This design was run with a modified .lib file in place of the original IHP SG13G2 PDK's. Gate delays, capacitances and power were changed (see the excerpt below), so these are not the results of the original IHP SG13G2. The PDK's .lef, .gds and wire RC files are unchanged.

**src/rtl/rf_pkg.sv**
```systemverilog
// Shared types and default widths for the register-file write scheduler.
package rf_pkg;

  localparam int unsigned DefAddrWidth = 5;
  localparam int unsigned DefDataWidth = 32;

  typedef enum logic {
    StRun   = 1'b0,
    StClear = 1'b1
  } rf_state_e;

endpackage

```
**src/rtl/rr_arbiter2.sv**
```systemverilog
// Two-way round-robin arbiter: one-hot grant, priority flips to the other
// requester after every grant and holds otherwise.
module rr_arbiter2 (
  input  logic       clk,
  input  logic       rst,
  input  logic       en_i,
  input  logic [1:0] req_i,
  output logic [1:0] gnt_o
);

  logic       prio_q, prio_d;
  logic [1:0] req_eff;

  always_comb begin
    req_eff = req_i & {2{en_i}};
    gnt_o   = 2'b00;
    if (req_eff == 2'b11) begin
      gnt_o = prio_q ? 2'b10 : 2'b01;
    end else begin
      gnt_o = req_eff;
    end
  end

  always_comb begin
    prio_d = prio_q;
    if (gnt_o[0]) begin
      prio_d = 1'b1;
    end else if (gnt_o[1]) begin
      prio_d = 1'b0;
    end
  end

  always_ff @(posedge clk) begin
    if (!rst) begin
      prio_q <= 1'b0;
    end else begin
      prio_q <= prio_d;
    end
  end

endmodule

```
**src/rtl/rf_write_scheduler.sv**
```systemverilog
// Merges two write requesters onto one register-file write port and runs a
// full-file zeroing sweep on demand; register 0 is never written.
module rf_write_scheduler
  import rf_pkg::*;
#(
  parameter int unsigned ADDR_WIDTH = DefAddrWidth,
  parameter int unsigned DATA_WIDTH = DefDataWidth
) (
  input  logic                  clk,
  input  logic                  rst,
  input  logic                  req0_valid,
  output logic                  req0_ready,
  input  logic [ADDR_WIDTH-1:0] req0_addr,
  input  logic [DATA_WIDTH-1:0] req0_data,
  input  logic                  req1_valid,
  output logic                  req1_ready,
  input  logic [ADDR_WIDTH-1:0] req1_addr,
  input  logic [DATA_WIDTH-1:0] req1_data,
  input  logic                  clr_start,
  output logic                  clr_busy,
  output logic                  rf_wen,
  output logic [ADDR_WIDTH-1:0] rf_waddr,
  output logic [DATA_WIDTH-1:0] rf_wdata
);

  rf_state_e             state_q, state_d;
  logic [ADDR_WIDTH-1:0] cnt_q, cnt_d;
  logic                  rf_wen_q, rf_wen_d;
  logic [ADDR_WIDTH-1:0] rf_waddr_q, rf_waddr_d;
  logic [DATA_WIDTH-1:0] rf_wdata_q, rf_wdata_d;
  logic                  arb_en;
  logic [1:0]            gnt;

  // Grants only in RUN, out of reset, and not in the cycle a clear is requested.
  assign arb_en = rst && (state_q == StRun) && !clr_start;

  rr_arbiter2 u_arb (
    .clk   (clk),
    .rst   (rst),
    .en_i  (arb_en),
    .req_i ({req1_valid, req0_valid}),
    .gnt_o (gnt)
  );

  assign req0_ready = gnt[0];
  assign req1_ready = gnt[1];

  always_comb begin
    state_d    = state_q;
    cnt_d      = cnt_q;
    rf_wen_d   = 1'b0;
    rf_waddr_d = rf_waddr_q;
    rf_wdata_d = rf_wdata_q;
    unique case (state_q)
      StRun: begin
        if (clr_start) begin
          state_d = StClear;
          cnt_d   = ADDR_WIDTH'(1);
        end else if (gnt[0] && (req0_addr != '0)) begin
          rf_wen_d   = 1'b1;
          rf_waddr_d = req0_addr;
          rf_wdata_d = req0_data;
        end else if (gnt[1] && (req1_addr != '0)) begin
          rf_wen_d   = 1'b1;
          rf_waddr_d = req1_addr;
          rf_wdata_d = req1_data;
        end
      end
      StClear: begin
        rf_wen_d   = 1'b1;
        rf_waddr_d = cnt_q;
        rf_wdata_d = '0;
        if (cnt_q == '1) begin
          state_d = StRun;
          cnt_d   = '0;
        end else begin
          cnt_d = cnt_q + ADDR_WIDTH'(1);
        end
      end
      default: state_d = StRun;
    endcase
  end

  always_ff @(posedge clk) begin
    if (!rst) begin
      state_q    <= StRun;
      cnt_q      <= '0;
      rf_wen_q   <= 1'b0;
      rf_waddr_q <= '0;
      rf_wdata_q <= '0;
    end else begin
      state_q    <= state_d;
      cnt_q      <= cnt_d;
      rf_wen_q   <= rf_wen_d;
      rf_waddr_q <= rf_waddr_d;
      rf_wdata_q <= rf_wdata_d;
    end
  end

  assign clr_busy = (state_q == StClear);
  assign rf_wen   = rf_wen_q;
  assign rf_waddr = rf_waddr_q;
  assign rf_wdata = rf_wdata_q;

endmodule

```
**config.mk**
```make
export PLATFORM = ihp-sg13g2
export DESIGN_NAME = rf_write_scheduler
export DESIGN_NICKNAME = d
export VERILOG_FILES = /design/src/rtl/rf_pkg.sv /design/src/rtl/rr_arbiter2.sv /design/src/rtl/rf_write_scheduler.sv
export SDC_FILE = /design/constraint.sdc
export NUM_CORES = 1
export LEC_CHECK = 0
export BUFFER_PORTS_ARGS = -buffer_cell sg13g2_buf_2
export CAP_MARGIN = 20
export CORE_AREA = 20 20 109 112
export CTS_CLUSTER_SIZE = 8
export DETAILED_ROUTE_END_ITERATION = 10
export DIE_AREA = 0 0 129 132
export LIB_FILES = /design/modified/sg13g2_stdcell_typ_1p20V_25C.lib
export PLACE_DENSITY_LB_ADDON = 0.05
export SYNTH_ARGS = -nofsm -noshare
export SYNTH_HDL_FRONTEND = slang
export SYNTH_SLANG_ARGS = --single-unit
```
**constraint.sdc**
```tcl
create_clock -name clk -period 3.4 [get_ports clk]
set_clock_uncertainty 0.1 [all_clocks]
set_input_delay 0.17 -clock clk [delete_from_list [all_inputs] [get_ports clk]]
set_output_delay 0.17 -clock clk [all_outputs]
set_load 0.01 [all_outputs]
```
**ihp-sg13g2_excerpts/config.mk**
```make
# Some lines of ihp-sg13g2/config.mk
# A value set with ?= is a default, which the design's own settings replace.
export DONT_USE_CELLS += \
sg13g2_lgcp_1 \
sg13g2_sighold \
sg13g2_slgcp_1 \
sg13g2_dfrbp_2
export CORE_MARGIN ?= 17.5
export PLACE_DENSITY ?= 0.65
export MIN_ROUTING_LAYER    ?= Metal2
export MAX_ROUTING_LAYER    ?= Metal5
```
**ihp-sg13g2_excerpts/tech.lef**
```lef
# Some lines of ihp-sg13g2/lef/sg13g2_tech.lef
LAYER Metal1
  TYPE ROUTING ;
  DIRECTION HORIZONTAL ;
  PITCH 0.42 ;
  WIDTH 0.16 ;
END Metal1
LAYER Metal2
  TYPE ROUTING ;
  DIRECTION VERTICAL ;
  PITCH 0.48 ;
  WIDTH 0.20 ;
END Metal2
LAYER Metal3
  TYPE ROUTING ;
  DIRECTION HORIZONTAL ;
  PITCH 0.42 ;
  WIDTH 0.20 ;
END Metal3
LAYER Metal4
  TYPE ROUTING ;
  DIRECTION VERTICAL ;
  PITCH 0.48 ;
  WIDTH 0.20 ;
END Metal4
LAYER Metal5
  TYPE ROUTING ;
  DIRECTION HORIZONTAL ;
  PITCH 0.42 ;
  WIDTH 0.20 ;
END Metal5
# Some lines of ihp-sg13g2/lef/sg13g2_stdcell.lef
SITE CoreSite
  CLASS CORE ;
  SIZE 0.48 BY 3.78 ;
END CoreSite
```
**ihp-sg13g2_excerpts/setRC.tcl**
```tcl
# Some lines of ihp-sg13g2/setRC.tcl
# Resistance in kohm and capacitance in pF, per um of wire. Final timing uses extracted values instead.
set_layer_rc -layer Metal2 -resistance 2.53519E-03 -capacitance 1.69121E-04
set_layer_rc -layer Metal3 -resistance 1.54329E-03 -capacitance 1.82832E-04
set_layer_rc -layer Metal4 -resistance 6.31424E-04 -capacitance 1.66454E-04
set_layer_rc -layer Metal5 -resistance 6.84051E-04 -capacitance 8.57431E-05
set_wire_rc -signal -resistance 2.07259E-03 -capacitance 1.73072E-04
set_wire_rc -clock -resistance 2.48603E-03 -capacitance 1.44812E-04
```
**ihp-sg13g2_excerpts/modified/cells.lib**
```liberty
/* Modified .lib (not the original IHP SG13G2 values) */
/* Excerpt of the modified library that the flow read. Cells: for some kinds of gate, the type with
   the most instances after synthesis of the first run. It also covers part of the worst setup path
   after synthesis of the first run. Some of that path's arcs have their delay table, with only the
   index points near the path's slews and loads. Where several tables fit an arc's edges, the
   slowest sets its delay; tables that set no delay on this path are left out. The other tables are
   samples, cut to their first index points. Other cells, attributes and tables are omitted. */
/* /design/modified/sg13g2_stdcell_typ_1p20V_25C.lib (modified) */
library (sg13g2_stdcell_typ_1p20V_25C) {
  delay_model : table_lookup;
  capacitive_load_unit (1,pf);
  leakage_power_unit : "1pW";
  time_unit : "1ns";
  voltage_unit : "1V";
  nom_voltage : 1.2;
  power_lut_template (POWER_7x7ds1) {
    variable_1 : input_transition_time;
    variable_2 : total_output_net_capacitance;
  }
  lu_table_template (TIMING_DELAY_7x7ds1) {
    variable_1 : input_net_transition;
    variable_2 : total_output_net_capacitance;
  }
  power_lut_template (passive_POWER_7x1ds1) {
    variable_1 : input_transition_time;
  }
  cell (sg13g2_a221oi_1) {
    area : 14.5152;
    pin (Y) {
      direction : "output";
      function : "!((A1*A2)+(B1*B2)+C1)";
      timing () {
        related_pin : "A1";
        timing_sense : negative_unate;
        timing_type : combinational;
        when : "(A2 * B1 * !B2 * !C1)";
        cell_rise (TIMING_DELAY_7x7ds1) {
          index_1 ("0.0186, 0.0966");
          index_2 ("0.001, 0.0234, 0.039");
          values ( \
            "0.102518, 0.295056, 0.427124", \
            "0.129732, 0.324288, 0.456684" \
          );
        }
      }
    }
    pin (A1) {
      direction : "input";
      capacitance : 0.00308521;
      rise_capacitance : 0.0030589;
      fall_capacitance : 0.00311152;
    }
    pin (A2) {
      direction : "input";
      capacitance : 0.00312257;
      rise_capacitance : 0.00317279;
      fall_capacitance : 0.00307236;
    }
    pin (B1) {
      direction : "input";
      capacitance : 0.00304151;
      rise_capacitance : 0.00303286;
      fall_capacitance : 0.00305016;
    }
    pin (B2) {
      direction : "input";
      capacitance : 0.00314141;
      rise_capacitance : 0.00320866;
      fall_capacitance : 0.00307418;
    }
    pin (C1) {
      direction : "input";
      capacitance : 0.00297014;
      rise_capacitance : 0.0030507;
      fall_capacitance : 0.00288957;
    }
  }
  cell (sg13g2_a22oi_1) {
    area : 10.8486;
    cell_leakage_power : 204.132;
    pin (Y) {
      direction : "output";
      function : "!((A1*A2)+(B1*B2))";
      internal_power () {
        related_pin : "B2";
        rise_power (POWER_7x7ds1) {
          index_1 ("0.0186, 0.0966");
          index_2 ("0.001, 0.0234, 0.039");
          values ( \
            "0.00374657, 0.00410035, 0.00408327", \
            "0.00336317, 0.00377297, 0.00386044" \
          );
        }
      }
    }
    pin (A1) {
      direction : "input";
      capacitance : 0.00322775;
      rise_capacitance : 0.00320379;
      fall_capacitance : 0.00325172;
    }
    pin (A2) {
      direction : "input";
      capacitance : 0.00321952;
      rise_capacitance : 0.00327294;
      fall_capacitance : 0.0031661;
    }
    pin (B1) {
      direction : "input";
      capacitance : 0.00315938;
      rise_capacitance : 0.00330205;
      fall_capacitance : 0.00301673;
    }
    pin (B2) {
      direction : "input";
      capacitance : 0.00313601;
      rise_capacitance : 0.00320194;
      fall_capacitance : 0.00307008;
    }
  }
  cell (sg13g2_and2_1) {
    area : 9.072;
    cell_leakage_power : 283.477;
    pin (X) {
      direction : "output";
      function : "(A*B)";
    }
    pin (A) {
      direction : "input";
      capacitance : 0.0029748;
      rise_capacitance : 0.00297691;
      fall_capacitance : 0.00297267;
    }
    pin (B) {
      direction : "input";
      capacitance : 0.00296726;
      rise_capacitance : 0.00302971;
      fall_capacitance : 0.00290481;
    }
  }
  cell (sg13g2_and4_1) {
    area : 14.5152;
    pin (X) {
      direction : "output";
      function : "(A*B*C*D)";
      timing () {
        related_pin : "C";
        timing_sense : positive_unate;
        timing_type : combinational;
        cell_fall (TIMING_DELAY_7x7ds1) {
          index_1 ("0.0186, 0.0966");
          index_2 ("0.001, 0.0234");
          values ( \
            "0.106561, 0.192135", \
            "0.163113, 0.24981" \
          );
        }
      }
    }
    pin (A) {
      direction : "input";
      capacitance : 0.00277263;
      rise_capacitance : 0.00275699;
      fall_capacitance : 0.00278827;
    }
    pin (B) {
      direction : "input";
      capacitance : 0.00292007;
      rise_capacitance : 0.0029604;
      fall_capacitance : 0.00287973;
    }
    pin (C) {
      direction : "input";
      capacitance : 0.00291469;
      rise_capacitance : 0.00296591;
      fall_capacitance : 0.00286347;
    }
    pin (D) {
      direction : "input";
      capacitance : 0.00292401;
      rise_capacitance : 0.00298627;
      fall_capacitance : 0.00286173;
    }
  }
  cell (sg13g2_buf_1) {
    area : 7.2576;
    cell_leakage_power : 185.333;
    pin (X) {
      direction : "output";
      function : "A";
    }
    pin (A) {
      direction : "input";
      capacitance : 0.00239919;
      rise_capacitance : 0.00243029;
      fall_capacitance : 0.00236809;
    }
  }
  cell (sg13g2_buf_8) {
    area : 23.5872;
    pin (X) {
      direction : "output";
      function : "A";
      timing () {
        related_pin : "A";
        timing_sense : positive_unate;
        timing_type : combinational;
        cell_fall (TIMING_DELAY_7x7ds1) {
          index_1 ("0.0966, 0.174");
          index_2 ("0.001, 0.1872");
          values ( \
            "0.0911802, 0.151925", \
            "0.113693, 0.176407" \
          );
        }
      }
    }
    pin (A) {
      direction : "input";
      capacitance : 0.00907973;
      rise_capacitance : 0.00923138;
      fall_capacitance : 0.00892808;
    }
  }
  cell (sg13g2_dfrbpq_1) {
    area : 48.9888;
    cell_leakage_power : 638.145;
    pin (Q) {
      direction : "output";
      function : "IQ";
      timing () {
        related_pin : "CLK";
        timing_sense : non_unate;
        timing_type : rising_edge;
        cell_rise (TIMING_DELAY_7x7ds1) {
          index_1 ("0.0186, 0.0966");
          index_2 ("0.001, 0.0234, 0.039");
          values ( \
            "0.189138, 0.268083, 0.320495", \
            "0.234598, 0.314239, 0.366792" \
          );
        }
      }
    }
    pin (CLK) {
      direction : "input";
      capacitance : 0.00376676;
      rise_capacitance : 0.00403832;
      fall_capacitance : 0.00344995;
      internal_power () {
        rise_power (passive_POWER_7x1ds1) {
          index_1 ("0.0186, 0.0966");
          values ( \
            "0.0144713, 0.0139653" \
          );
        }
      }
    }
    pin (D) {
      direction : "input";
      capacitance : 0.00193068;
      rise_capacitance : 0.00191696;
      fall_capacitance : 0.00194442;
    }
    pin (RESET_B) {
      direction : "input";
      capacitance : 0.00691786;
      rise_capacitance : 0.00693136;
      fall_capacitance : 0.0069066;
    }
    ff (IQ,IQN) {
      clear : "RESET_B'";
      clocked_on : "CLK";
      next_state : "D";
    }
  }
  cell (sg13g2_inv_1) {
    area : 5.4432;
    cell_leakage_power : 78.124;
    pin (Y) {
      direction : "output";
      function : "!(A)";
      timing () {
        related_pin : "A";
        timing_sense : negative_unate;
        timing_type : combinational;
        cell_rise (TIMING_DELAY_7x7ds1) {
          index_1 ("0.0186, 0.0966, 0.174");
          index_2 ("0.001, 0.0234, 0.039");
          values ( \
            "0.0339318, 0.14008, 0.211426", \
            "0.0657251, 0.210175, 0.284364", \
            "0.0816078, 0.265699, 0.348541" \
          );
        }
      }
    }
    pin (A) {
      direction : "input";
      capacitance : 0.00369901;
      rise_capacitance : 0.00376577;
      fall_capacitance : 0.00363227;
    }
  }
  cell (sg13g2_mux2_1) {
    area : 18.144;
    cell_leakage_power : 362.118;
    pin (X) {
      direction : "output";
      function : "(!S*A0)+(S*A1)";
      timing () {
        related_pin : "A0";
        timing_sense : positive_unate;
        timing_type : combinational;
        cell_rise (TIMING_DELAY_7x7ds1) {
          index_1 ("0.0186, 0.0966");
          index_2 ("0.001, 0.0234");
          values ( \
            "0.113533, 0.215019", \
            "0.164568, 0.266532" \
          );
        }
      }
    }
    pin (A0) {
      direction : "input";
      capacitance : 0.00350349;
      rise_capacitance : 0.00355699;
      fall_capacitance : 0.00344998;
    }
    pin (A1) {
      direction : "input";
      capacitance : 0.00363461;
      rise_capacitance : 0.00368789;
      fall_capacitance : 0.00358132;
    }
    pin (S) {
      direction : "input";
      capacitance : 0.00636339;
      rise_capacitance : 0.0064217;
      fall_capacitance : 0.00630508;
    }
  }
  cell (sg13g2_nand2_2) {
    area : 10.8864;
    pin (Y) {
      direction : "output";
      function : "!(A*B)";
      timing () {
        related_pin : "B";
        timing_sense : negative_unate;
        timing_type : combinational;
        cell_fall (TIMING_DELAY_7x7ds1) {
          index_1 ("0.174, 0.3294, 0.6408");
          index_2 ("0.001, 0.0468");
          values ( \
            "0.0636537, 0.181533", \
            "0.0786939, 0.228151", \
            "0.0982341, 0.301032" \
          );
        }
      }
    }
    pin (A) {
      direction : "input";
      capacitance : 0.00670994;
      rise_capacitance : 0.00682106;
      fall_capacitance : 0.00659884;
    }
    pin (B) {
      direction : "input";
      capacitance : 0.00685576;
      rise_capacitance : 0.00714277;
      fall_capacitance : 0.00656874;
    }
  }
  cell (sg13g2_nand2b_1) {
    area : 9.072;
    cell_leakage_power : 221.223;
    pin (Y) {
      direction : "output";
      function : "!(!A_N*B)";
    }
    pin (A_N) {
      direction : "input";
      capacitance : 0.00269062;
      rise_capacitance : 0.00272652;
      fall_capacitance : 0.00265471;
    }
    pin (B) {
      direction : "input";
      capacitance : 0.00363044;
      rise_capacitance : 0.00377245;
      fall_capacitance : 0.00348845;
    }
  }
  cell (sg13g2_nor2_2) {
    area : 10.8864;
    pin (Y) {
      direction : "output";
      function : "!(A+B)";
      timing () {
        related_pin : "A";
        timing_sense : negative_unate;
        timing_type : combinational;
        cell_fall (TIMING_DELAY_7x7ds1) {
          index_1 ("0.0186, 0.0966, 0.174");
          index_2 ("0.001, 0.0234");
          values ( \
            "0.022699, 0.0487842", \
            "0.0469343, 0.0882874", \
            "0.0605653, 0.114996" \
          );
        }
      }
    }
    pin (A) {
      direction : "input";
      capacitance : 0.00557119;
      rise_capacitance : 0.0055273;
      fall_capacitance : 0.00561508;
    }
    pin (B) {
      direction : "input";
      capacitance : 0.00538015;
      rise_capacitance : 0.00552108;
      fall_capacitance : 0.00523921;
    }
  }
  cell (sg13g2_nor3_1) {
    area : 9.072;
    cell_leakage_power : 185.414;
    pin (Y) {
      direction : "output";
      function : "!(A+B+C)";
    }
    pin (A) {
      direction : "input";
      capacitance : 0.00289054;
      rise_capacitance : 0.00285132;
      fall_capacitance : 0.00292975;
    }
    pin (B) {
      direction : "input";
      capacitance : 0.00290137;
      rise_capacitance : 0.00289214;
      fall_capacitance : 0.0029106;
    }
    pin (C) {
      direction : "input";
      capacitance : 0.00278281;
      rise_capacitance : 0.00285713;
      fall_capacitance : 0.00270849;
    }
  }
  cell (sg13g2_o21ai_1) {
    area : 9.072;
    cell_leakage_power : 135.505;
    pin (Y) {
      direction : "output";
      function : "!((A1+A2)*B1)";
      timing () {
        related_pin : "A2";
        timing_sense : negative_unate;
        timing_type : combinational;
        cell_rise (TIMING_DELAY_7x7ds1) {
          index_1 ("0.0186, 0.0966");
          index_2 ("0.001, 0.0234");
          values ( \
            "0.0906499, 0.335364", \
            "0.136241, 0.390588" \
          );
        }
      }
      internal_power () {
        related_pin : "B1";
        rise_power (POWER_7x7ds1) {
          index_1 ("0.0186, 0.0966");
          index_2 ("0.001, 0.0234, 0.039");
          values ( \
            "0.00262373, 0.00341938, 0.00340757", \
            "0.00238613, 0.00305371, 0.00311408" \
          );
        }
      }
    }
    pin (A1) {
      direction : "input";
      capacitance : 0.00448416;
      rise_capacitance : 0.00460736;
      fall_capacitance : 0.00436096;
    }
    pin (A2) {
      direction : "input";
      capacitance : 0.004443;
      rise_capacitance : 0.00469163;
      fall_capacitance : 0.00419437;
    }
    pin (B1) {
      direction : "input";
      capacitance : 0.00426881;
      rise_capacitance : 0.00438849;
      fall_capacitance : 0.00414912;
    }
  }
  cell (sg13g2_tiehi) {
    area : 7.2576;
    cell_leakage_power : 58.0661;
    pin (L_HI) {
      direction : "output";
      function : "1";
    }
  }
}
```
The following results are with the modified .lib, not the original.
# [Yosys cells after proc, flatten, opt, wreduce, memory -nomap -nowiden]
# Cells that the tools add are included.
[word_totals] regBits=45
[classes] addsub=1 n_eq_ne=5 muxes=22 bitwise_logic=2 reduce_logical=9
[ops] op="2-to-1 mux 32 bit" n=3
[ops] op="case mux 32 bit (2 select lines)" n=1
[ops] op="2-to-1 mux 5 bit" n=5
[ops] op="case mux 5 bit (2 select lines)" n=2
[ops] op="nonzero test 5 bit" n=2
[ops] op="2-to-1 mux 1 bit" n=7
[ops] op="adder 5 x 1 -> 5 bit, second input constant" n=1
[ops] op="equality test 5 bit, second input constant" n=1
[ops] op="logical AND 1 bit" n=4
[ops] op="2-to-1 mux 2 bit" n=2
[ops] op="inequality test 2 bit, second input constant" n=2
[ops] op="case mux 1 bit (2 select lines)" n=2
[ops] op="inequality test 3 x 1 -> 1 bit, second input constant" n=1
[ops] op="AND 2 bit" n=1
[ops] op="equality test 2 bit, second input constant" n=1
[ops] op="AND reduction 2 bit" n=1
[ops] op="nonzero test 2 bit" n=1
[ops] op="zero test 1 bit" n=1
[ops] op="NOT 1 bit" n=1

# [Depth between registers and ports, before layout]
# Gate-level depths: netlist of the first run.
[logic_depth] depth_word=11 mapped_depth=8 ltp_nobuf=5

# [By module]
# A second synthesis of the first run with hierarchy kept.
[unflattened] cells_unflattened=394 hier_area_um2=5754.0
[modules_own_cells] module="rf_write_scheduler" instances=1 cells_each=383 area_each_um2=5617.9
[modules_own_cells] module="rr_arbiter2" instances=1 cells_each=11 area_each_um2=136.1

# [Worst setup path before layout of the first run]
# Ideal clock, no wire load.
[synth_timing] path_type="reg2reg" startpoint="register state_q (netlist: clr_busy)" endpoint="register rf_waddr_q[0] (netlist: rf_waddr[0])" setup_ns=0.168 arrival_ns=1.275 slack_ns=1.857 stages_incl_launch_ff=8 path_buffers=2 synth_period_minus_slack_ns=1.543 cell_sequence="dfrbpq_1 nor2_2 and4_1 buf_4 a221oi_1 nand2_2 buf_8 o21ai_1"
[synth_between] elab_chain_len=10
[synth_rtl] element="start: declaration" line_no="rf_write_scheduler.sv:26" source="rf_state_e state_q, state_d;"
[synth_rtl] element="start signal: assignment" line_no="rf_write_scheduler.sv:86" source="state_q <= StRun;"
[synth_rtl] element="start signal: assignment" line_no="rf_write_scheduler.sv:92" source="state_q <= state_d;"
[synth_rtl] element="NOT 1 bit (*)"
[synth_rtl] element="logical AND 1 bit (*) (2 in series)" line_no="rf_write_scheduler.sv:35" source="assign arb_en = rst && (state_q == StRun) && !clr_start;"
[synth_rtl] element="AND 2 bit (*)" line_no="rr_arbiter2.sv:15" source="req_eff = req_i & {2{en_i}};"
[synth_rtl] element="equality test 2 bit" line_no="rr_arbiter2.sv:17" source="if (req_eff == 2'b11) begin"
[synth_rtl] element="2-to-1 mux 2 bit (*)" line_no="rr_arbiter2.sv:17"
[synth_rtl] element="net req0_ready" line_no="rf_write_scheduler.sv:12" source="output logic req0_ready,"
[synth_rtl] element="logical AND 1 bit (*)" line_no="rf_write_scheduler.sv:59" source="end else if (gnt[0] && (req0_addr != '0)) begin"
[synth_rtl] element="2-to-1 mux 5 bit" line_no="rf_write_scheduler.sv:59"
[synth_rtl] element="2-to-1 mux 5 bit" line_no="rf_write_scheduler.sv:56" source="if (clr_start) begin"
[synth_rtl] element="case mux 5 bit (2 select lines)" line_no="rf_write_scheduler.sv:54" source="unique case (state_q)"
[synth_rtl] element="end signal: assignment" line_no="rf_write_scheduler.sv:95" source="rf_waddr_q <= rf_waddr_d;"
[synth_rtl] element="end: declaration" line_no="rf_write_scheduler.sv:29" source="logic [ADDR_WIDTH-1:0] rf_waddr_q, rf_waddr_d;"
# Mark *: on every way through the listed nets, which the timed path passes. The rest lies on a longest branch. The select of a mux whose other input is x is not followed.
# A chain may end at the register's enable or synchronous reset.

# [Worst setup path in the final report of the first run]
[layout_timing] startpoint="register u_arb.prio_q" endpoint="register rf_wdata_q[20] (netlist: rf_wdata[20])"
[layout_between] elab_chain_len=6
[layout_rtl] element="start: declaration" line_no="rr_arbiter2.sv:11" source="logic prio_q, prio_d;"
[layout_rtl] element="start signal: assignment" line_no="rr_arbiter2.sv:37" source="prio_q <= prio_d;"
[layout_rtl] element="2-to-1 mux 2 bit (*)" line_no="rr_arbiter2.sv:18" source="gnt_o = prio_q ? 2'b10 : 2'b01;"
[layout_rtl] element="2-to-1 mux 2 bit (*)" line_no="rr_arbiter2.sv:17"
[layout_rtl] element="logical AND 1 bit" line_no="rf_write_scheduler.sv:59"
[layout_rtl] element="2-to-1 mux 32 bit" line_no="rf_write_scheduler.sv:59"
[layout_rtl] element="2-to-1 mux 32 bit" line_no="rf_write_scheduler.sv:56"
[layout_rtl] element="case mux 32 bit (2 select lines)" line_no="rf_write_scheduler.sv:54"
[layout_rtl] element="end signal: assignment" line_no="rf_write_scheduler.sv:96" source="rf_wdata_q <= rf_wdata_d;"
[layout_rtl] element="end: declaration" line_no="rf_write_scheduler.sv:30" source="logic [DATA_WIDTH-1:0] rf_wdata_q, rf_wdata_d;"
# Every way passes the cells marked *; elsewhere a longest branch is shown, timed or not. The select of a mux whose other input is x is not followed.

# [Use of the excerpt's cells after synthesis of the first run]
[synth_cells_by_type] cell="dfrbpq_1" n=45 total_area_um2=2204.5
[synth_cells_by_type] cell="inv_1" n=40 total_area_um2=217.7
[synth_cells_by_type] cell="o21ai_1" n=39 total_area_um2=353.8
[synth_cells_by_type] cell="a22oi_1" n=36 total_area_um2=390.5
[synth_cells_by_type] cell="buf_1" n=7 total_area_um2=50.8
[synth_cells_by_type] cell="a221oi_1" n=5 total_area_um2=72.6
[synth_cells_by_type] cell="and2_1" n=5 total_area_um2=45.4
[synth_cells_by_type] cell="nand2b_1" n=5 total_area_um2=45.4
[synth_cells_by_type] cell="buf_8" n=4 total_area_um2=94.3
[synth_cells_by_type] cell="nor3_1" n=4 total_area_um2=36.3
[synth_cells_by_type] cell="and4_1" n=2 total_area_um2=29.0
[synth_cells_by_type] cell="mux2_1" n=1 total_area_um2=18.1
[synth_cells_by_type] cell="nand2_2" n=1 total_area_um2=10.9
[synth_cells_by_type] cell="nor2_2" n=1 total_area_um2=10.9
[synth_cells_by_type] cell="tiehi" n=1 total_area_um2=7.3
[synth_cells_by_type] cell="other types (10)" n=28 total_area_um2=268.5
[synth_cells_by_type] cell="all cells" n=224 total_area_um2=3856.1

# [Cell delays on the worst setup path before layout of the first run]
# Ideal clock, no wire load.
[synth_path_start] path_type="reg2reg" launch_clock_arrival_ns=0.0000
[synth_arcs] cell="dfrbpq_1" arc="CLK->Q" edges="rise->rise" input_slew_ns=0.0000 fanout=6 load_cap_pF=0.0271 arc_delay_ns=0.2695
[synth_arcs] cell="nor2_2" arc="A->Y" edges="rise->fall" input_slew_ns=0.1427 fanout=4 load_cap_pF=0.0116 arc_delay_ns=0.0782
[synth_arcs] cell="and4_1" arc="C->X" edges="fall->fall" input_slew_ns=0.0508 fanout=1 load_cap_pF=0.0038 arc_delay_ns=0.1405
[synth_arcs] cell="buf_4" arc="A->X" edges="fall->fall" input_slew_ns=0.0391 fanout=10 load_cap_pF=0.0374 arc_delay_ns=0.0888
[synth_arcs] cell="a221oi_1" arc="A1->Y" edges="fall->rise" input_slew_ns=0.0394 fanout=5 load_cap_pF=0.0201 arc_delay_ns=0.2742
[synth_arcs] cell="nand2_2" arc="B->Y" edges="rise->fall" input_slew_ns=0.3030 fanout=6 load_cap_pF=0.0394 arc_delay_ns=0.1969
[synth_arcs] cell="buf_8" arc="A->X" edges="fall->fall" input_slew_ns=0.1432 fanout=10 load_cap_pF=0.0419 arc_delay_ns=0.1184
[synth_arcs] cell="o21ai_1" arc="A2->Y" edges="fall->rise" input_slew_ns=0.0324 fanout=1 load_cap_pF=0.0019 arc_delay_ns=0.1088
[synth_path_end] arrival_ns=1.2752 required_ns=3.1320 slack_ns=1.8568

The following results are with the modified .lib, not the original.
==> impl_results.md, run 1 <==
- Status: finished, final reports clean
- WP data arrival: 1.85 ns
- Syn Std Cell Area: 0.00386 mm2
- CP Max Fanout: 8
- # H-tree levels: 3
- Most frequent cells after synthesis: 45 x dfrbpq_1, 40 x inv_1, 39 x o21ai_1
- Clock-pin slew on the worst setup and hold paths: 0.05 ns
- Critical Path Start Type: register
- CTS tree: built
- #FFs+latches synth: 45
- GPL Wtd Cong: 0.521
- Yosys top cell area share: 57.2%
- Final Max Slew Viols: 0
- Post-synthesis instance total: 224
- P&R area growth vs syn: 39.0%
- DR WL Metal3: 4260 um
- Hold EP: rf_wdata[15]$_SDFFE_PN0P_
- Site Rows: 23
- Setup slack, reg-to-reg: 1.47 ns
- Placed inst area: 0.00519 mm2
- Yosys top cell by area: dfrbpq_1
- Vias/cell: 5.07
- Synth top area cells: dfrbpq_1 57%, a22oi_1 10%, o21ai_1 9.2%
- Clock latency on the worst-skew pair: 0.20 ns
- Slew HR: 86.5%
- Leak Pwr: 208 nW
- Seq/Total Area, Yosys: 57.2%
- Syn_area_per_cell: 17.2 um2
- Final setup vio count: 0
- Reg area: 0.00220 mm2
- Global-route wire length before repair: 14,400 um
- Max clock buf depth: 2
- Drc violations: 0
- Initial Util: 50.0%
- Largest net degree at the start of global routing: 9
- Minimum clock period: 1.93 ns
- Critical path type: reg2reg
- Fillers: 384
- Post-route cell area: 0.00536 mm2
- Vias: 2,032
- Placed Cells: 389
- Tcrit/Tclk final: 56.7%
- IO buf count: 119
- Hold Vio Cnt, Final: 0
- Top FF cell, synth: dfrbpq_1
- RSZ-0062 raised after global routing: no
- Power per cell area: 262 mW/mm2
- Critical R2R Capture: rf_wdata[20]$_SDFFE_PN0P_
- Max-fanout violation count: 0
- Layout cell share with drive strength beyond 1: 33.4%
- Slew @ Worst Pin: 0.340 ns
- First-pass DRT Iterations: 4
- Metal4 routed WL: 102 um
- Worst R2R Path Depth: 7
- ANT cells: 0
- Yosys warns: 1
- Setup Fix Bufs, Post-CTS: 0
- CTS Hold Bufs: 0
- Die footprint: 0.0170 mm2
- Post-Layout Cell Count: 401
- Setup TNS: 0 ns
- Antenna Nets Post-Route: 0
- Total track usage: 7.67%
- Vias in the first global route: 2,206
- Max Freq: 519 MHz
- Hold Path Origin: req1_data[15]
- Total grt overflow: 0
- Root Driver: buf_4
- Initial antenna violation count: 0
- DR WL/cell: 23.8 um
- DRT Wirelength: 9560 um
- Die width: 129 um
- Max cap viols: 0
- Num ports: 120
- Fin nets: 479
- Crit end category: register
- Die H: 132 um
- Cts bufs inserted: 9
- Core area: 0.00772 mm2
- Clock sinks: 45
- Netlist cell types: 25
- Multi-input gate area: 0.00124 mm2
- WHS Path Cells: 3
- R2R Path Start: u_arb.prio_q$_SDFFE_PN0P_
- Initial DRC Count: 173
- Wire length on Metal2: 5200 um
- CP Data Required Time: 3.32 ns
- Min-Delay Path Class: in2reg
- Post-CTS resize count: 0
- VDD IR max: 1.70 mV
- # Taps: 0
- Most numerous cell in the Yosys netlist: dfrbpq_1
- Hpwl dp: 8080 um
-- metrics by stage --
| step | power, W | hold WS (ns) | utilization, % | setup WS, ns |
|---|---|---|---|---|
| floorplan | 0.00107 | 0.214 | - | 1.86 |
| global placement | 0.00113 | 0.246 | 67.2 | 1.54 |
| detailed placement | 0.00114 | 0.251 | 67.2 | 1.45 |
| CTS | 0.00141 | 0.0889 | 69.4 | 1.44 |
| global route | 0.00144 | 0.0915 | 69.4 | 1.30 |
| finish | 0.00140 | 0.0995 | 69.4 | 1.47 |
-- sequential cells by signal, summed over array words and instances (netlist names) --
register and count:
cnt_q 5, rf_wen 1, rf_waddr 5, clr_busy 1, u_arb.prio_q 1, rf_wdata 32
-- metal layers --
layer   vias up  track usage, %  part of all wire, %
Metal3       21            12.0                   45
Metal2      882            19.3                   54
Metal1     1129               -                    -
Metal5        -               0                    0
Metal4        0               0                  1.1
-- worst max path at each step --
stage / cells past startpoint / start / end / slack [ns]
2_1_floorplan: 7 / clr_busy$_SDFF_PN0_ / rf_waddr[0]$_SDFFE_PN0P_ / 1.86
3_3_place_gp: 8 / clr_start / rf_wdata[22]$_SDFFE_PN0P_ / 1.54
3_5_place_dp: 8 / clr_start / rf_wdata[20]$_SDFFE_PN0P_ / 1.45
4_1_cts: 7 / u_arb.prio_q$_SDFFE_PN0P_ / rf_wdata[20]$_SDFFE_PN0P_ / 1.44
5_1_grt: 7 / u_arb.prio_q$_SDFFE_PN0P_ / rf_wdata[27]$_SDFFE_PN0P_ / 1.30
6_report: 7 / u_arb.prio_q$_SDFFE_PN0P_ / rf_wdata[20]$_SDFFE_PN0P_ / 1.47
-- layout by cell type (no fill, tap or decap), drive strengths merged --
cell type,n
a21o,2
a21oi,9
a221oi,5
a22oi,36
and2,5
and3,1
and4,2
buf,148
dfrbpq,45
inv,40
mux2,1
nand2,5
nand2b,5
nand3,1
nand3b,1
nor2,5
nor3,4
nor4,2
o21ai,39
tiehi,45
-- critical path, cell delays in order (launching register included) --
cell and delay (ns):
dfrbpq_1 0.24, nand2b_1 0.08, and4_1 0.23, a221oi_1 0.35
nand2_2 0.18, buf_1 0.19, buf_1 0.18, o21ai_1 0.20
-- power breakdown --
part           total, W  switching [W]  internal (W)
clock network  0.000279       0.000135      0.000144
logic          0.000129      0.0000654     0.0000631
registers      0.000995      0.0000110      0.000984
-- final cells by class --
| class | count | area share, % |
|---|---|---|
| clock buffers | 12 | 3.25 |
| flip-flops and latches | 45 | 41.1 |
| inverters | 40 | 4.06 |
| repair buffers | 136 | 22.4 |
| tie cells | 45 | 6.09 |
| multi-input cells | 123 | 23.0 |
-- kinds of logic after synthesis --
kind of cell / Yosys count / synth area share, %
AO/OA/AOI/OAI: 91 / 24.0
buffers and inverters: 55 / 10.6
flip-flops: 45 / 57.2
multiplexers: 1 / 0.471
other: 1 / 0.188
AND/OR/NAND/NOR: 31 / 7.58
Power figures use the tool's default switching activity.
==> run 2, diff against run 1 <==
--- a/config.mk
+++ b/config.mk
@@ -5,12 +5,13 @@
 export SDC_FILE = /design/constraint.sdc
 export NUM_CORES = 1
 export LEC_CHECK = 0
+export ABC_AREA = 1
 export BUFFER_PORTS_ARGS = -buffer_cell sg13g2_buf_2
 export CAP_MARGIN = 20
-export CORE_AREA = 20 20 109 112
+export CORE_AREA = 20 20 117 120
 export CTS_CLUSTER_SIZE = 8
 export DETAILED_ROUTE_END_ITERATION = 10
-export DIE_AREA = 0 0 129 132
+export DIE_AREA = 0 0 137 140
 export LIB_FILES = /design/modified/sg13g2_stdcell_typ_1p20V_25C.lib
 export PLACE_DENSITY_LB_ADDON = 0.05
 export SYNTH_ARGS = -nofsm -noshare
==> constraint.sdc (replaced) <==
create_clock -name clk -period 2 [get_ports clk]
set_clock_uncertainty 0.1 [all_clocks]
set_input_delay 0.1 -clock clk [delete_from_list [all_inputs] [get_ports clk]]
set_output_delay 0.1 -clock clk [all_outputs]
set_load 0.01 [all_outputs]
The following results are with the modified .lib, not the original.
==> impl_results.md, run 2 <==
- Crit end category: register
- Clock sinks: 45
- Sw Ratio: 15.5%
- Yosys warns: 1
- Hpwl dp: 8840 um
- Min-Delay Path Class: in2reg
- Post-route cell area: 0.00609 mm2
- Total power: 0.00243 W
- First-pass DRT Iterations: 5
- Final setup vio count: 0
- IO buf count: 119
- Vias: 2,350
- Final Max Slew Viols: 0
- Part of the power in registers: 68.9%
- Seq/Total Area, Yosys: 48.9%
- Drc violations: 0
- Cts bufs inserted: 9
- Critical Path Start Type: input pin
- Slew HR: 91.3%
- Slew @ Worst Pin: 0.217 ns
- Comb power frac: 11.0%
- Sw Pwr: 0.000376 W
- Status: finished, final reports clean
- DR WL/cell: 20.9 um
- Antenna Nets Post-Route: 0
- Most frequent cells after synthesis: 93 x nand2_1, 45 x dfrbpq_1, 42 x a21oi_1
- Yosys top cell area share: 48.9%
- GPL Wtd Cong: 0.572
- Max reg flops: 32
- Tcrit/Tclk final: 80.0%
- P_int: 0.00205 W
- Clock latency on the worst-skew pair: 0.21 ns
- Total grt overflow: 0
- CTS tree: built
- Total track usage: 7.51%
- VDD IR max: 4.21 mV
- ANT cells: 0
- # H-tree levels: 3
- Most frequent cells in the layout: 121 x buf_2, 93 x nand2_1, 45 x dfrbpq_1, 45 x tiehi, 42 x a21oi_1
- Largest net degree at the start of global routing: 9
- Yosys top cell by area: dfrbpq_1
- Max-fanout violation count: 0
- Netlist cell types: 22
- Global-route wire length before repair: 15,900 um
- Post-synthesis instance total: 314
- Synth top area cells: dfrbpq_1 49%, nand2_1 15%, a21oi_1 8.4%
- Core area: 0.00912 mm2
- Syn Std Cell Area: 0.00451 mm2
- Vias in the first global route: 2,469
- Syn_area_per_cell: 14.4 um2
- Initial Util: 49.5%
- Power per cell area: 398 mW/mm2
- Layout cell share with drive strength beyond 1: 28.4%
- Commonest non-fill, non-tap cell in the layout: buf_2
- RSZ-0062 raised after global routing: no
- Die H: 140 um
- Die width: 137 um
- Die footprint: 0.0192 mm2
- CP Data Required Time: 1.97 ns
- Clock-pin slew on the worst setup and hold paths: 0.05 ns
- Top FF cell, synth: dfrbpq_1
- Fillers: 520
- Hold Vio Cnt, Final: 0
- Setup Fix Bufs, Post-CTS: 0
- Final Hold Slack: 0.0371 ns
- DRT Wirelength: 10,400 um
- Critical path type: in2reg
- Site Rows: 25
- Setup TNS: 0 ns
- Placed inst area: 0.00589 mm2
- P&R area growth vs syn: 35.0%
- Root Driver: buf_4
- Clock Power Share: 20.2%
- Fin nets: 578
- WP data arrival: 1.58 ns
- Max clock buf depth: 2
- Vias/cell: 4.70
- Initial antenna violation count: 0
- # Taps: 0
- Initial DRC Count: 116
- Minimum clock period: 1.60 ns
- Max cap viols: 0
- CP Max Fanout: 8
- #FFs+latches synth: 45
- Most numerous cell in the Yosys netlist: nand2_1
- Max Freq: 625 MHz
- Num ports: 120
- Leak Pwr: 258 nW
-- run 2: worst max-delay path, stage by stage --
cell	delay (ns)
dlygate4sd3_1	0.33
buf_2	0.07
nor2_2	0.08
nand2_2	0.07
nand2b_1	0.10
nor2b_1	0.18
nor2_2	0.13
inv_4	0.07
nor2_2	0.04
buf_1	0.15
buf_1	0.16
nand2_1	0.06
nand2_1	0.05
-- run 2: worst paths after layout --
| path | startpoint | end | slack [ns] | depth (start not counted) |
|---|---|---|---|---|
| hold / removal | req1_data[28] | rf_wdata[28]$_SDFFE_PN0P_ | 0.04 | 4 |
| hold reg to reg | rf_wdata[3]$_SDFFE_PN0P_ | rf_wdata[3]$_SDFFE_PN0P_ | 0.23 | 2 |
| setup / recovery | clr_start | rf_wdata[22]$_SDFFE_PN0P_ | 0.40 | 13 |
| setup reg to reg | u_arb.prio_q$_SDFFE_PN0P_ | rf_wdata[22]$_SDFFE_PN0P_ | 0.43 | 11 |
-- run 2: final cells by class --
| cell class | instances | area (um2) | area share, % |
|---|---|---|---|
| flip-flops and latches | 45 | 2200 | 36.2 |
| clock buffers | 12 | 174 | 2.86 |
| inverters | 13 | 76.2 | 1.25 |
| tie cells | 45 | 327 | 5.36 |
| multi-input cells | 240 | 2020 | 33.2 |
| repair buffers | 145 | 1290 | 21.2 |
-- run 2: power groups by stage --
stage	logic (W)	registers, W	clock network [W]
2_1_floorplan	0.000155	0.00170	0
3_3_place_gp	0.000262	0.00169	0
3_5_place_dp	0.000263	0.00169	0
4_1_cts	0.000267	0.00167	0.000503
5_1_grt	0.000290	0.00167	0.000535
6_report	0.000266	0.00167	0.000490
-- run 2: cell families (layout without fill, tap and decap cells) --
family                 after synthesis  after routing  synth area share [%]
buffers and inverters               28            170                  6.19
AND/OR/NAND/NOR                    193            193                  35.0
flip-flops                          45             45                  48.9
other                                1             45                 0.161
AO/OA/AOI/OAI                       47             47                  9.77
-- run 2: routing by layer --
| metal | up-vias | wire length (um) | global-route usage (%) |
|---|---|---|---|
| Metal1 | 1353 | - | - |
| Metal2 | 952 | 5400 | 18.3 |
| Metal3 | 45 | 4830 | 12.5 |
| Metal4 | 0 | 199 | 0 |
| Metal5 | - | 0 | 0 |
-- run 2: timing repair --
item,4_1_cts,5_1_grt
hold buffers,2,0
gates resized for setup,0,0
endpoints found under the hold margin,2,0
-- run 2: metrics by stage --
stage | utilization (%) | std cells | setup slack, ns
floorplan | - | 358 | 0.622
global placement | 64.6 | 486 | 0.434
detailed placement | 64.6 | 486 | 0.388
CTS | 66.8 | 500 | 0.398
global route | 66.8 | 500 | 0.306
finish | 66.8 | 500 | 0.399
==> run 3, diff against run 2 <==
==> constraint.sdc (replaced) <==
create_clock -name clk -period 1.7 [get_ports clk]
set_clock_uncertainty 0.1 [all_clocks]
set_input_delay 0.085 -clock clk [delete_from_list [all_inputs] [get_ports clk]]
set_output_delay 0.085 -clock clk [all_outputs]
set_load 0.01 [all_outputs]
The following results are with the modified .lib, not the original.
==> impl_results.md, run 3 (same netlist as run 2, synthesis figures left out) <==
- Status: finished, final reports clean
- Setup TNS: 0 ns
- Initial DRC Count: 92
- Minimum clock period: 1.55 ns
- Most Used Layer, Global Route: Metal2
- CP top delay family: simple AND/OR/NAND/NOR gates
- # Taps: 0
- IO buf count: 119
- Fillers: 498
- CP bufs+invs: 3
- DRT Wirelength: 10,400 um
- Clock sinks: 45
- Tcrit/Tclk final: 91.3%
- Max stage delay on crit path: 0.27 ns
- Hold Vio Cnt, Final: 0
- CP Data Required Time: 1.68 ns
- Worst path slowest cell: dfrbpq_2
- Leak Pwr: 262 nW
- Max-fanout violation count: 0
- Critical Path Start Type: register
- Worst-path cell chain: nor2_2 > nand2_2 > nand2b_1 > nor2b_1 > nor2_2 > inv_4 > nor2_2 > buf_1 > buf_1 > nand2_1 > nand2_1
- Final Max Slew Viols: 0
- Die footprint: 0.0192 mm2
- Slew @ Worst Pin: 0.248 ns
- Drc violations: 0
- P&R area growth vs syn: 35.8%
- Placed Cells: 488
- RSZ-0062 raised after global routing: no
- # H-tree levels: 3
- Final setup vio count: 0
- Commonest non-fill, non-tap cell in the layout: buf_2
- Top cell by count, worst path: nor2_2
- Max reg flops: 32
- Total grt overflow: 0
- Post-route cell area: 0.00613 mm2
- Slew HR: 90.1%
- Vias: 2,304
- Num ports: 120
- Post-layout util: 67.2%
- Max cap viols: 0
- Site Rows: 25
- Crit end category: register
- Post-Layout Cell Count: 502
- Global-route wire length before repair: 15,900 um
- Die width: 137 um
- Max Freq: 644 MHz
- WP data arrival: 1.53 ns
- Vias/cell: 4.59
- Total track usage: 7.53%
- DR WL/cell: 20.8 um
- Initial Util: 49.5%
- GR Util Metal4: 0%
- CP Max Fanout: 6
- Power per cell area: 465 mW/mm2
- Vias in the first global route: 2,414
- VDD IR max: 7.69 mV
- Placed inst area: 0.00592 mm2
- Layout cell share with drive strength beyond 1: 29.1%
- Critical path type: reg2reg
- Largest net degree at the start of global routing: 9
- WHS Path Cells: 4
- Min-Delay Path Class: in2reg
- Hpwl dp: 8930 um
- First-pass DRT Iterations: 4
- Max clock buf depth: 2
- Root Driver: buf_4
- Die H: 140 um
- GPL Wtd Cong: 0.570
- Antenna Nets Post-Route: 0
- Initial antenna violation count: 0
- Most frequent cells in the layout: 123 x buf_2, 93 x nand2_1, 45 x tiehi, 44 x dfrbpq_1, 42 x a21oi_1
- Fin nets: 580
- CTS tree: built
- Core area: 0.00912 mm2
- Metal3 Usage GRT: 12.2%
- Clock latency on the worst-skew pair: 0.21 ns
- Cts bufs inserted: 9
- Final Hold Slack: 0.0205 ns
- CP Depth: 11
- Clock-pin slew on the worst setup and hold paths: 0.05 ns
- Worst R2R Path Depth: 11
- Metal2 Resource Use GR: 18.8%
- ANT cells: 0
## run 3: worst register-to-register path: stages (launching register included)
cell and delay (ns):
dfrbpq_2 0.27, nor2_2 0.10, nand2_2 0.07, nand2b_1 0.10, nor2b_1 0.16, nor2_2 0.12, inv_4 0.07, nor2_2 0.07
buf_1 0.14, buf_1 0.13, nand2_1 0.05, nand2_1 0.04
## run 3: power by group
part           switching [W]  total [W]  internal, W
Combinational       0.000137   0.000316     0.000178
Sequential         0.0000179    0.00197      0.00195
Clock               0.000275   0.000563     0.000287
## run 3: final timing paths
check / from / end / slack (ns)
setup reg to reg: clr_busy$_SDFF_PN0_ / rf_wdata[28]$_SDFFE_PN0P_ / 0.15
setup / recovery: clr_busy$_SDFF_PN0_ / rf_wdata[28]$_SDFFE_PN0P_ / 0.15
hold reg to reg: rf_wdata[29]$_SDFFE_PN0P_ / rf_wdata[29]$_SDFFE_PN0P_ / 0.23
hold / removal: req1_data[28] / rf_wdata[28]$_SDFFE_PN0P_ / 0.02
## run 3: cell type report
type                    count  area (um2)  area share [%]
flip-flops and latches     45        2210            36.0
multi-input cells         240        2020            33.0
repair buffers            147        1320            21.6
tie cells                  45         327            5.33
clock buffers              12         174            2.84
inverters                  13        76.2            1.24
## run 3: repair_timing
action                                  4_1_cts  5_1_grt
hold endpoints to repair                      2        0
hold buffers                                  2        0
endpoints found under the setup margin        0       22
setup buffers                                 0        0
resized for setup                             0        1
## run 3: stage by stage
stage          total power, W  worst slack [ns]
2_1_floorplan         0.00218             0.322
3_3_place_gp          0.00230             0.185
3_5_place_dp          0.00231             0.122
4_1_cts               0.00286            0.0956
5_1_grt               0.00293           0.00466
6_report              0.00285             0.148
## run 3: metal layers
layer / share of wire (%) / routed length, um
Metal4: 0.18 / 19
Metal2: 54 / 5610
Metal3: 46 / 4800
Metal5: 0 / 0
